[src/rtl/bcd_disp_pkg.sv]
// Shared constants and types for the BCD seven-segment scanner.
// Segment patterns are active-high, bit order {g,f,e,d,c,b,a}.
package bcd_disp_pkg;

  localparam int NUM_DIGITS = 3;

  localparam logic [6:0] SEG_0    = 7'h3F;
  localparam logic [6:0] SEG_1    = 7'h06;
  localparam logic [6:0] SEG_2    = 7'h5B;
  localparam logic [6:0] SEG_3    = 7'h4F;
  localparam logic [6:0] SEG_4    = 7'h66;
  localparam logic [6:0] SEG_5    = 7'h6D;
  localparam logic [6:0] SEG_6    = 7'h7D;
  localparam logic [6:0] SEG_7    = 7'h07;
  localparam logic [6:0] SEG_8    = 7'h7F;
  localparam logic [6:0] SEG_9    = 7'h6F;
  localparam logic [6:0] SEG_DASH = 7'h40;

  // Scan position; value 3 is unreachable and treated as units.
  typedef enum logic [1:0] {
    DIG_UNITS    = 2'd0,
    DIG_TENS     = 2'd1,
    DIG_HUNDREDS = 2'd2
  } digit_idx_t;

  // Pick the nibble of the packed BCD word belonging to a scan position.
  function automatic logic [3:0] nibble_of(input logic [11:0] bcd, input digit_idx_t idx);
    case (idx)
      DIG_TENS:     nibble_of = bcd[7:4];
      DIG_HUNDREDS: nibble_of = bcd[11:8];
      default:      nibble_of = bcd[3:0];
    endcase
  endfunction

endpackage

[src/rtl/seg7_decode.sv]
// Combinational BCD nibble to active-high seven-segment pattern.
// Non-decimal nibbles (10..15) render as a dash.
module seg7_decode
  import bcd_disp_pkg::*;
(
  input  logic [3:0] nib,
  output logic [6:0] pat
);

  // Pattern lookup
  always_comb begin
    case (nib)
      4'd0:    pat = SEG_0;
      4'd1:    pat = SEG_1;
      4'd2:    pat = SEG_2;
      4'd3:    pat = SEG_3;
      4'd4:    pat = SEG_4;
      4'd5:    pat = SEG_5;
      4'd6:    pat = SEG_6;
      4'd7:    pat = SEG_7;
      4'd8:    pat = SEG_8;
      4'd9:    pat = SEG_9;
      default: pat = SEG_DASH;
    endcase
  end

endmodule

[src/rtl/bcd_display_scanner.sv]
// Three-digit time-multiplexed seven-segment driver for a latched 12-bit
// packed BCD value. Each digit is lit for CLK_DIV cycles; non-decimal
// nibbles show a dash and raise bad_digit.
// Optional macro BCD_LZ_BLANK_EN: blank leading zeros on tens/hundreds
// (anode keeps scanning, only the segments go dark).
module bcd_display_scanner
  import bcd_disp_pkg::*;
#(
  parameter int CLK_DIV    = 50000,
  parameter int ACTIVE_LOW = 1
)(
  input  logic        clk,
  input  logic        rst,
  input  logic [11:0] Bcd,
  input  logic        load,
  output logic [6:0]  seg,
  output logic [2:0]  an,
  output logic        bad_digit
);

  localparam int             PW  = $clog2(CLK_DIV);
  localparam logic [PW-1:0]  TC  = PW'(CLK_DIV - 1);
  localparam logic           INV = (ACTIVE_LOW != 0);

  logic [11:0]           latch;
  logic [PW-1:0]         presc;
  digit_idx_t            idx;
  logic [3:0]            nib;
  logic [6:0]            pat;
  logic [6:0]            pat_b;
  logic [NUM_DIGITS-1:0] an_oh;
  logic                  bad_nxt;

  // Nibble selected by the current scan position feeds the shared decoder
  always_comb nib = nibble_of(latch, idx);

  seg7_decode u_dec (
    .nib (nib),
    .pat (pat)
  );

  // Leading-zero blanking (when enabled) and one-hot anode for current digit
  always_comb begin
    pat_b = pat;
`ifdef BCD_LZ_BLANK_EN
    if (idx == DIG_HUNDREDS && latch[11:8] == 4'd0)
      pat_b = 7'h00;
    else if (idx == DIG_TENS && latch[11:8] == 4'd0 && latch[7:4] == 4'd0)
      pat_b = 7'h00;
`endif
    case (idx)
      DIG_TENS:     an_oh = 3'b010;
      DIG_HUNDREDS: an_oh = 3'b100;
      default:      an_oh = 3'b001;
    endcase
    bad_nxt = (latch[11:8] > 4'd9) | (latch[7:4] > 4'd9) | (latch[3:0] > 4'd9);
  end

  // Latch, prescaler, scan index and registered outputs. Outputs are built
  // from pre-edge state so anode and segment always switch together.
  always_ff @(posedge clk) begin
    if (rst) begin
      latch     <= 12'h000;
      presc     <= '0;
      idx       <= DIG_UNITS;
      seg       <= {7{INV}};
      an        <= {3{INV}};
      bad_digit <= 1'b0;
    end else begin
      if (load)
        latch <= Bcd;
      if (presc == TC) begin
        presc <= '0;
        case (idx)
          DIG_UNITS: idx <= DIG_TENS;
          DIG_TENS:  idx <= DIG_HUNDREDS;
          default:   idx <= DIG_UNITS;
        endcase
      end else begin
        presc <= presc + 1'b1;
      end
      seg       <= pat_b ^ {7{INV}};
      an        <= an_oh ^ {3{INV}};
      bad_digit <= bad_nxt;
    end
  end

endmodule

[config.mk]
export PLATFORM = asap7
export DESIGN_NAME = bcd_display_scanner
export DESIGN_NICKNAME = d
export VERILOG_FILES = /design/src/rtl/bcd_disp_pkg.sv /design/src/rtl/seg7_decode.sv /design/src/rtl/bcd_display_scanner.sv
export SDC_FILE = /design/constraint.sdc
export NUM_CORES = 1
export LEC_CHECK = 0
export ABC_AREA = 1
export BUFFER_PORTS_ARGS = -buffer_cell BUFx2_ASAP7_75t_R
export CAP_MARGIN = 0
export CORE_UTILIZATION = 63
export CORNER = WC
export CTS_CLUSTER_DIAMETER = 30
export DETAILED_ROUTE_END_ITERATION = 10
export GPL_TIMING_DRIVEN = 0
export MAX_ROUTING_LAYER = M5
export PLACE_DENSITY_LB_ADDON = 0.15
export SYNTH_ARGS = -nofsm -noshare
export SYNTH_HDL_FRONTEND = slang
export SYNTH_SLANG_ARGS = --single-unit
[constraint.sdc]
# times in ps, capacitances in fF
create_clock -name clk -period 595 [get_ports clk]
set_clock_uncertainty 10 [all_clocks]
set_input_delay 0 -clock clk [delete_from_list [all_inputs] [get_ports clk]]
set_output_delay 0 -clock clk [all_outputs]
set_load 3 [all_outputs]
==> results of run 1 <==
## placed cells by master, fill, tap and decap left out, drive strengths merged, types with 3 or more instances in the layout
cell / Yosys / final
OR4: 3 / 3
BUF: 7 / 78
AO21: 3 / 3
AOI21: 9 / 9
AND3: 10 / 10
OAI21: 8 / 8
INV: 43 / 43
OA21: 28 / 28
AND2: 6 / 6
NAND3: 4 / 4
DFFHQN: 41 / 41
NOR2: 28 / 28
XOR2: 3 / 3
NAND2: 33 / 33
NOR3: 5 / 5
## worst register-to-register path, delay by kind of cell, from the launching register on
kind,cells,stage delay (ps)
simple gates,3,123
compound gates,2,106
buf+inv,1,61
flops,1,102
## registers in the layout (all words and copies together) (netlist names)
signal     cells
an             3
bad_digit      1
idx            2
latch         12
presc         16
seg            7
## metrics by stage
| step | hold slack [ps] | area (sq um) | setup slack, ps |
|---|---|---|---|
| 4_1_cts | 5.75 | 37.5 | 172 |
| 3_3_place_gp | 32.0 | 34.1 | 186 |
| 3_5_place_dp | 32.3 | 34.1 | 181 |
| 2_1_floorplan | -6.46 | 30.8 | 218 |
| 5_1_grt | 0.964 | 37.5 | 151 |
| 6_report | 6.02 | 37.5 | 170 |
## cells by family after synthesis
family,share of synthesized area (%)
buffers and inverters,9.14
adders and majority gates,0.426
and+or+nand+nor,29.8
DFF,38.8
AOI/OAI and AO/OA,19.1
xor gates and xnor gates,2.65
## power by group through the flow
| stage | logic (mW) | registers (mW) | clock network, mW |
|---|---|---|---|
| CTS | 0.0222 | 0.0685 | 0.0295 |
| floorplan | 0.0145 | 0.0710 | 0 |
| finish | 0.0226 | 0.0685 | 0.0300 |
| detailed placement | 0.0185 | 0.0712 | 0 |
| global placement | 0.0183 | 0.0711 | 0 |
| global route | 0.0236 | 0.0687 | 0.0317 |
## layer usage
metal  track usage [%]  part of all wire, %  vias to the layer above
M1                   -                    -                      910
M2                19.5                   39                     1158
M3                18.5                   50                       99
M4                3.10                  8.4                       18
M5                2.03                  2.1                        0
M6                   -                    0                        0
M7                   -                    0                        -
## cell type report
cell class                      count  area [sq um]  share of cell area (%)
Timing Repair Buffer               64          4.67                    12.5
Inverter                           43          2.04                    5.45
Clock buffer                        7         0.554                    1.48
Buffer                              7         0.773                    2.06
Tap cell                           50          1.46                    3.89
Multi-Input combinational cell    153          16.0                    42.8
Sequential cell                    41          12.0                    31.9
## how the worst min path moves through the flow
stage | from | end | cells after the start
final | Bcd[0] | latch[0]$_SDFFE_PP0P_ | 4
after global routing | Bcd[0] | latch[0]$_SDFFE_PP0P_ | 4
after CTS | Bcd[0] | latch[0]$_SDFFE_PP0P_ | 4
after detailed placement | Bcd[5] | latch[5]$_SDFFE_PP0P_ | 2
after global placement | Bcd[5] | latch[5]$_SDFFE_PP0P_ | 2
after floorplan | rst | seg[0]$_SDFF_PP1_ | 2
==> impl_results.md, run 1 <==
- Status: finished, final reports clean
- Iteration-0 DRC Markers: 33
- Pwr Density: 3230 nW/um^2
- P_leak: 442 nW
- Largest net degree at the start of global routing: 12
- GRT Total Usage: 11.6%
- Setup violators final: 0
- Worst Hold Class: in -> reg
- H-tree levels: 2
- Synth top area cells: DFFHQNx1, OA21x2, NAND2x1
- Syn Nets: 259
- Core Rows: 25
- Hold buffers post-CTS: 39
- Die ar.: 80.8 sq um
- CP cell instances: NOR2x1 -> NAND2x2 -> NOR3x1 -> AOI21x1 -> INVx2 -> AOI22x1
- Int Pwr: 0.0884 mW
- Reg clk slew, reported paths: 55 ps
- Share of power burned in registers: 56.6%
- Nets: 330
- Fin. Hold Viols: 0
- First-pass GRT wire length: 898 microns
- Setup Fix Bufs, Post-CTS: 0
- DRT M2 WL: 210 microns
- P&R area growth vs syn: 21.7%
- Total power draw: 0.121 mW
- Antenna diodes: 0
- Post-synth ARST share: 0%
- Crit path capture: idx[1]$_SDFFE_PP0P_
- Comb power frac: 18.6%
- Slowest CP cell: DFFHQNx1
- Post-Syn Area: 30.8 sq um
- Crit path largest cell delay: 102 ps
- Number of synthesized register bits: 41
- Peak Freq: 2360 MHz
- Final Util: 80.3%
- Post-synth top area share: 38.8%
- Synth cell types: 31
- Routed wl M3: 267 microns
- TritonCTS Buffers: 5
- Clock Root Buffer: BUFx2
- Routability cong.: 0.539
- NetSw: 0.0322 mW
- Worst Path Required: 640 ps
- Filler cell count: 239
- Main flop type after synthesis: DFFHQNx1
- Non-Filler Instances: 365
- TNS Setup: 0 ps
- Sequential element share of the synthesized area: 38.8%
- Clock power share: 24.8%
- Die height: 8.99 microns
- Top cells by count, synth: DFFHQNx1, INVx1, NAND2x1
- Yosys warns: 1
- Top delay family on crit path: simple AND/OR/NAND/NOR gates
- DRC errors left: 0
- Max-cap violations: 0
- Syn_area_per_cell: 0.126 sq um
- R2r worst-path depth: 6
- Worst VDD drop: 0.944 mV
- Slew @ Worst Pin: 141 ps
- Layout cell share with drive strength beyond 1: 41.0%
- Launch point of the worst path: presc[0]$_SDFF_PP0_
- Core area: 46.7 sq um
- Wirelength, routed: 535 microns
- Vias: 2,185
- Via density per instance: 5.99
- 1st-pass router iterations: 3
- Top cell type by total area after synthesis: DFFHQNx1
- DRT antenna net count: 0
- M4 WL post-DR: 45 microns
- DPL Wire Length: 345 microns
- Stages on worst setup path: 6
- Min Tclk post-route: 425 ps
- Post_cts resized: 0
- Clock sinks: 41
- CP Buf/Inv Count: 1
- Maximum fanout along the worst path: 10
- Worst slew margin: 56.0%
- Crit end category: register
- R2R setup slack: 170 ps
- RR Startpoint: presc[0]$_SDFF_PP0_
- Port bufs: 25
- CTS tree: built
- Initial Util: 66.0%
- Arrival @ worst endpoint: 469 ps
- CP Launch Type: register
- Worst R2R End: idx[1]$_SDFFE_PP0P_
- Horiz. Die Dim: 8.99 microns
- Final Max Tran Viols: 0
- # IOs: 26
- RSZ-0062 raised after global routing: false
- Worst skew pair latency: 79 ps
- Buffer depth of the longest clock path: 2
- Placed Cells: 319
- Setup Crit Path Kind: reg -> reg
- Synth Instances: 244
- Wirelength per Cell: 1.47 microns
- Switching share of power: 26.6%
- Final period util: 71.4%
- Gr ovfl total: 0
- Most frequent cell after synthesis: DFFHQNx1
- Vias in the first global route: 2,077
(Power assumes the default switching activity.)
==> run 2: changes to the inputs <==
Settings changed: ABC_AREA 1 to 0, CORE_UTILIZATION 63 to 52.
Clock period 595 ps to 360 ps, I/O delays scaled along.
==> impl_results.md, run 2 <==
- Nets: 329
- Worst VDD drop: 1.26 mV
- DRT M2 WL: 201 microns
- Initial Util: 52.8%
- Crit end category: register
- Final worst setup slack: -66.8 ps
- Top cell type by total area after synthesis: DFFHQNx1
- P&R area growth vs syn: 34.1%
- M4 WL post-DR: 30 microns
- Largest registers: presc (16), latch (12), seg (7)
- H-tree levels: 2
- Syn_area_per_cell: 0.126 sq um
- DRT antenna net count: 0
- Top cells by count, synth: DFFHQNx1, NAND2x1, INVx1
- Synth Instances: 224
- Worst Path Required: 414 ps
- Commonest non-fill, non-tap cell in the layout: BUFx2
- Arrival @ worst endpoint: 481 ps
- Antenna diodes: 0
- Pwr Density: 5430 nW/um^2
- Total power draw: 0.206 mW
- CP Launch Type: register
- Placed cell area: 32.2 sq um
- Clock sinks: 41
- Routability cong.: 0.529
- Min Tclk post-route: 427 ps
- NetSw: 0.0538 mW
- Wirelength, routed: 489 microns
- Vias in the first global route: 2,075
- Post-synth ARST share: 0%
- RSZ-0062 raised after global routing: true
- Slew @ Worst Pin: 83.5 ps
- Core Rows: 27
- Final Util: 70.9%
- Die height: 9.38 microns
- Via density per instance: 5.76
- Simple logic cell fraction of the synthesized area: 27.4%
- Maximum fanout along the worst path: 4
- Worst skew pair latency: 82 ps
- Routed wl M3: 240 microns
- Worst Hold Class: in -> reg
- Gr ovfl total: 0
- Synth top area cells: DFFHQNx1, NAND2x1, OA211x2
- Final period util: 119%
- Buffer depth of the longest clock path: 2
- Clock Root Buffer: BUFx2
- Max reg flops: 16
- Xor/xnor share of the synthesized area: 1.75%
- # IOs: 26
- Adder-cell share of the synthesized area: 0%
- Reg clk slew, reported paths: 58 ps
- GRT Total Usage: 9.62%
- Failing checks: setup timing
- Vias: 2,125
- Iteration-0 DRC Markers: 20
- Final Max Tran Viols: 0
- DRC errors left: 0
- Wirelength per Cell: 1.33 microns
- Clock power share: 25.3%
- Filler cell count: 288
- Setup violators final: 23
- Status: complete, but fails checks
- Die ar.: 87.9 sq um
- Largest family of logic cells by synthesized area: simple AND/OR/NAND/NOR gates
- P_leak: 502 nW
- Synth cell types: 31
- Worst slew margin: 73.9%
- Post-synth top area share: 42.3%
- Layout cell share with drive strength beyond 1: 49.5%
- Multi-input gate area: 13.7 sq um
- DPL Wire Length: 310 microns
- Largest net degree at the start of global routing: 13
- First-pass GRT wire length: 850 microns
- Design area: 37.9 sq um
- 1st-pass router iterations: 3
- Switching share of power: 26.1%
- Top reg by flops: presc
- Compound-gate portion of the synthesized area: 18.5%
- Core area: 53.5 sq um
- Worst slack, placed: -96.9 ps
- Setup Crit Path Kind: reg -> reg
- Non-Filler Instances: 369
- Syn Nets: 239
- Peak Freq: 2340 MHz
- Fin. Hold Viols: 0
- Post-Syn Area: 28.3 sq um
- TritonCTS Buffers: 5
- Sequential element share of the synthesized area: 42.3%
- Share of power burned in registers: 55.4%
- Main flop type after synthesis: DFFHQNx1
- Port bufs: 25
- Yosys warns: 1
- Most frequent cell after synthesis: DFFHQNx1
- Most frequent cells in the layout: BUFx2, DFFHQNx1, NAND2x1
- CTS tree: built
- Number of synthesized register bits: 41
- Int Pwr: 0.152 mW
- Horiz. Die Dim: 9.38 microns
- Placed Cells: 303
- Register area: 12.0 sq um
- Max-cap violations: 0
- Comb power frac: 19.4%
-- run 2: cell families (layout without fill, tap and decap cells) --
group	count (synthesis)	in the layout
AO/OA/AOI/OAI	47	47
XOR/XNOR	3	3
buffers and inverters	49	140
flip-flops	41	41
AND/OR/NAND/NOR	84	84
-- run 2: layout make-up --
type,instances,share of cell area [%]
clock buffers,7,1.46
well taps,54,4.15
clock inverters,1,0.192
inverters,27,3.19
plain buffers,20,4.92
flip-flops and latches,41,31.5
multi-input cells,134,36.2
repair buffers,85,18.3
-- run 2: final timing paths --
kind / startpoint / to / slack [ps] / cells after the start
max: presc[0]$_SDFF_PP0_ / presc[15]$_SDFF_PP0_ / -67 / 5
max reg2reg: presc[0]$_SDFF_PP0_ / presc[15]$_SDFF_PP0_ / -67 / 5
min reg2reg: presc[14]$_SDFF_PP0_ / presc[14]$_SDFF_PP0_ / 92 / 2
min: Bcd[0] / latch[0]$_SDFFE_PP0P_ / 5 / 4
-- run 2: per-stage QoR --
| step | setup TNS (ps) | hold slack, ps |
|---|---|---|
| after floorplan | -616 | 9.94 |
| after global placement | -882 | 48.3 |
| after detailed placement | -896 | 49.4 |
| after CTS | -771 | 0.203 |
| after global routing | -1144 | 1.97 |
| final | -917 | 5.14 |
-- run 2: power by group through the flow --
stage	Sequential (mW)	Clock, mW	Combinational, mW
floorplan	0.118	0	0.0248
global placement	0.119	0	0.0309
detailed placement	0.119	0	0.0309
CTS	0.114	0.0530	0.0380
global route	0.114	0.0551	0.0419
finish	0.114	0.0520	0.0399
-- run 2: routing by layer --
metal,part of all wire [%],global-route usage (%),vias to the layer above
M1,-,-,923
M2,41,15.3,1108
M3,49,15.2,77
M4,6.1,2.49,17
M5,3.3,2.89,0
M6,0,-,0
M7,0,-,-
-- run 2: repair_timing --
| item | in CTS | in global routing |
|---|---|---|
| hold buffers | 24 | 1 |
| resized for setup | 12 | 8 |
| setup endpoints to repair | 21 | 23 |
| gates cloned | 1 | 1 |
| setup buffers | 26 | 7 |
| endpoints found under the hold margin | 33 | 1 |
| pin swaps | 19 | 12 |
-- run 2: worst max-delay path, cell delays in order (launching register included) --
cell      delay (ps)
DFFHQNx1          94
OR5x2             96
OR3x2             65
OR5x1             87
XNOR2x1           25
AND2x4            31
==> run 3: changes to the inputs <==
Settings changed: HOLD_SLACK_MARGIN set to 6.0.
==> impl_results.md, run 3 (synthesis results as in run 2) <==
- Status: complete, but fails checks
- Failing checks: setup timing
- Worst Path Required: 414 ps
- Layout cell share with drive strength beyond 1: 49.7%
- Total power draw: 0.206 mW
- CTS tree: built
- Die ar.: 87.9 sq um
- Worst hold stages: 6
- Gr ovfl total: 0
- P&R area growth vs syn: 34.4%
- DRT M2 WL: 199 microns
- Maximum fanout along the worst path: 4
- Pwr Density: 5430 nW/um^2
- Buffer depth of the longest clock path: 2
- Worst Hold Class: in -> reg
- Arrival @ worst endpoint: 481 ps
- Wirelength, routed: 490 microns
- Slew @ Worst Pin: 83.5 ps
- Int Pwr: 0.152 mW
- Via density per instance: 5.76
- DPL Wire Length: 310 microns
- P_leak: 503 nW
- Setup violators final: 23
- Vias: 2,131
- Largest net degree at the start of global routing: 13
- Worst skew pair latency: 82 ps
- Placed cell area: 32.2 sq um
- Initial Util: 52.8%
- Final Max Tran Viols: 0
- Non-Filler Instances: 370
- H-tree levels: 2
- Core area: 53.5 sq um
- Setup Crit Path Kind: reg -> reg
- M4 WL post-DR: 34 microns
- Core Rows: 27
- DRT antenna net count: 0
- 1st-pass router iterations: 3
- Slowest CP cell: OR5x2
- Max-cap violations: 0
- Routed wl M3: 241 microns
- Clock sinks: 41
- Most frequent cells in the layout: BUFx2, DFFHQNx1, NAND2x1
- Wirelength per Cell: 1.32 microns
- Placed Cells: 303
- Antenna diodes: 0
- Switching share of power: 26.2%
- Worst R2R End: presc[15]$_SDFF_PP0_
- CP Launch Type: register
- Routability cong.: 0.529
- Clock power share: 25.4%
- Nets: 330
- Share of power burned in registers: 55.2%
- # IOs: 26
- Port bufs: 25
- Largest registers: presc (16), latch (12), seg (7)
- Endpoint, Worst Hold: presc[5]$_SDFF_PP0_
- Peak Freq: 2340 MHz
- CP cell instances: OR5x2 -> OR3x2 -> OR5x1 -> XNOR2x1 -> AND2x4
- Comb power frac: 19.4%
- Worst slew margin: 73.9%
- Min-delay src: rst
- DRC errors left: 0
- GRT Total Usage: 9.68%
- Commonest non-fill, non-tap cell in the layout: BUFx2
- Max reg flops: 16
- TritonCTS Buffers: 5
- Crit path largest cell delay: 96 ps
- R2R setup slack: -67 ps
- RR Startpoint: presc[0]$_SDFF_PP0_
- Clock Root Buffer: BUFx2
- Worst VDD drop: 1.27 mV
- Iteration-0 DRC Markers: 22
- Crit end category: register
- First-pass GRT wire length: 859 microns
- Reg clk slew, reported paths: 59 ps
- Min Tclk post-route: 427 ps
- NetSw: 0.0541 mW
- R2r worst-path depth: 5
- Top reg by flops: presc
- RSZ-0062 raised after global routing: true
- Worst slack, placed: -96.9 ps
- Fin. Hold Viols: 0
- Final period util: 119%
- Final worst setup slack: -66.7 ps
- Design area: 38.0 sq um
- Vias in the first global route: 2,105
- Die height: 9.38 microns
- Horiz. Die Dim: 9.38 microns
[run 3: changes by cell type in the layout (fill, tap and decap cells not counted)]
cell,before,now
BUFx2,91,92
[run 3: final cells by class]
type,instances,area [sq um]
Fill cell,292,15.5
Multi-Input combinational cell,134,13.7
Sequential cell,41,12.0
Timing Repair Buffer,86,7.03
Buffer,20,1.87
Tap cell,54,1.57
Inverter,27,1.21
Clock buffer,7,0.554
Clock inverter,1,0.0729
[run 3: worst max path at each step]
| stage | start | endpoint | slack [ps] | cells after the start |
|---|---|---|---|---|
| finish | presc[0]$_SDFF_PP0_ | presc[15]$_SDFF_PP0_ | -67 | 5 |
| floorplan | presc[1]$_SDFF_PP0_ | presc[15]$_SDFF_PP0_ | -83 | 5 |
| global route | presc[0]$_SDFF_PP0_ | presc[12]$_SDFF_PP0_ | -73 | 6 |
| detailed placement | presc[1]$_SDFF_PP0_ | presc[15]$_SDFF_PP0_ | -97 | 5 |
| CTS | presc[0]$_SDFF_PP0_ | presc[15]$_SDFF_PP0_ | -65 | 5 |
| global placement | presc[1]$_SDFF_PP0_ | presc[15]$_SDFF_PP0_ | -96 | 5 |
[run 3: stage by stage]
stage | hold WS, ps | setup TNS [ps] | utilization, %
6_report | 22.9 | -919 | 71.0
5_1_grt | 21.3 | -1144 | 71.0
4_1_cts | 20.5 | -771 | 69.5
3_5_place_dp | 49.4 | -896 | 60.2
3_3_place_gp | 48.3 | -882 | 60.2
2_1_floorplan | 9.94 | -616 | -
[run 3: layer usage]
metal	global-route usage, %	share of wire, %	up-vias
M7	-	0	-
M6	-	0	0
M5	2.94	3.3	0
M4	2.39	6.9	17
M3	15.2	49	79
M2	15.5	41	1110
M1	-	-	925
[run 3: timing repair]
action	4_1_cts	5_1_grt
setup buffers	26	7
cloned	1	1
hold buffers	26	0
endpoints found under the setup margin	21	23
resized for setup	12	8
pin swaps	19	12
endpoints found under the hold margin	35	0
[run 3: power groups by stage]
| stage | Sequential (mW) | Clock [mW] | Combinational [mW] |
|---|---|---|---|
| after floorplan | 0.118 | 0 | 0.0248 |
| after global placement | 0.119 | 0 | 0.0309 |
| after detailed placement | 0.119 | 0 | 0.0309 |
| after global routing | 0.114 | 0.0551 | 0.0421 |
| final | 0.114 | 0.0523 | 0.0400 |
| after CTS | 0.114 | 0.0530 | 0.0382 |
[run 3: critical path, delay by kind of cell (launching register included)]
family / cells / cell delay (ps)
simple gates: 4 / 279
flops: 1 / 94
xor+xnor: 1 / 25
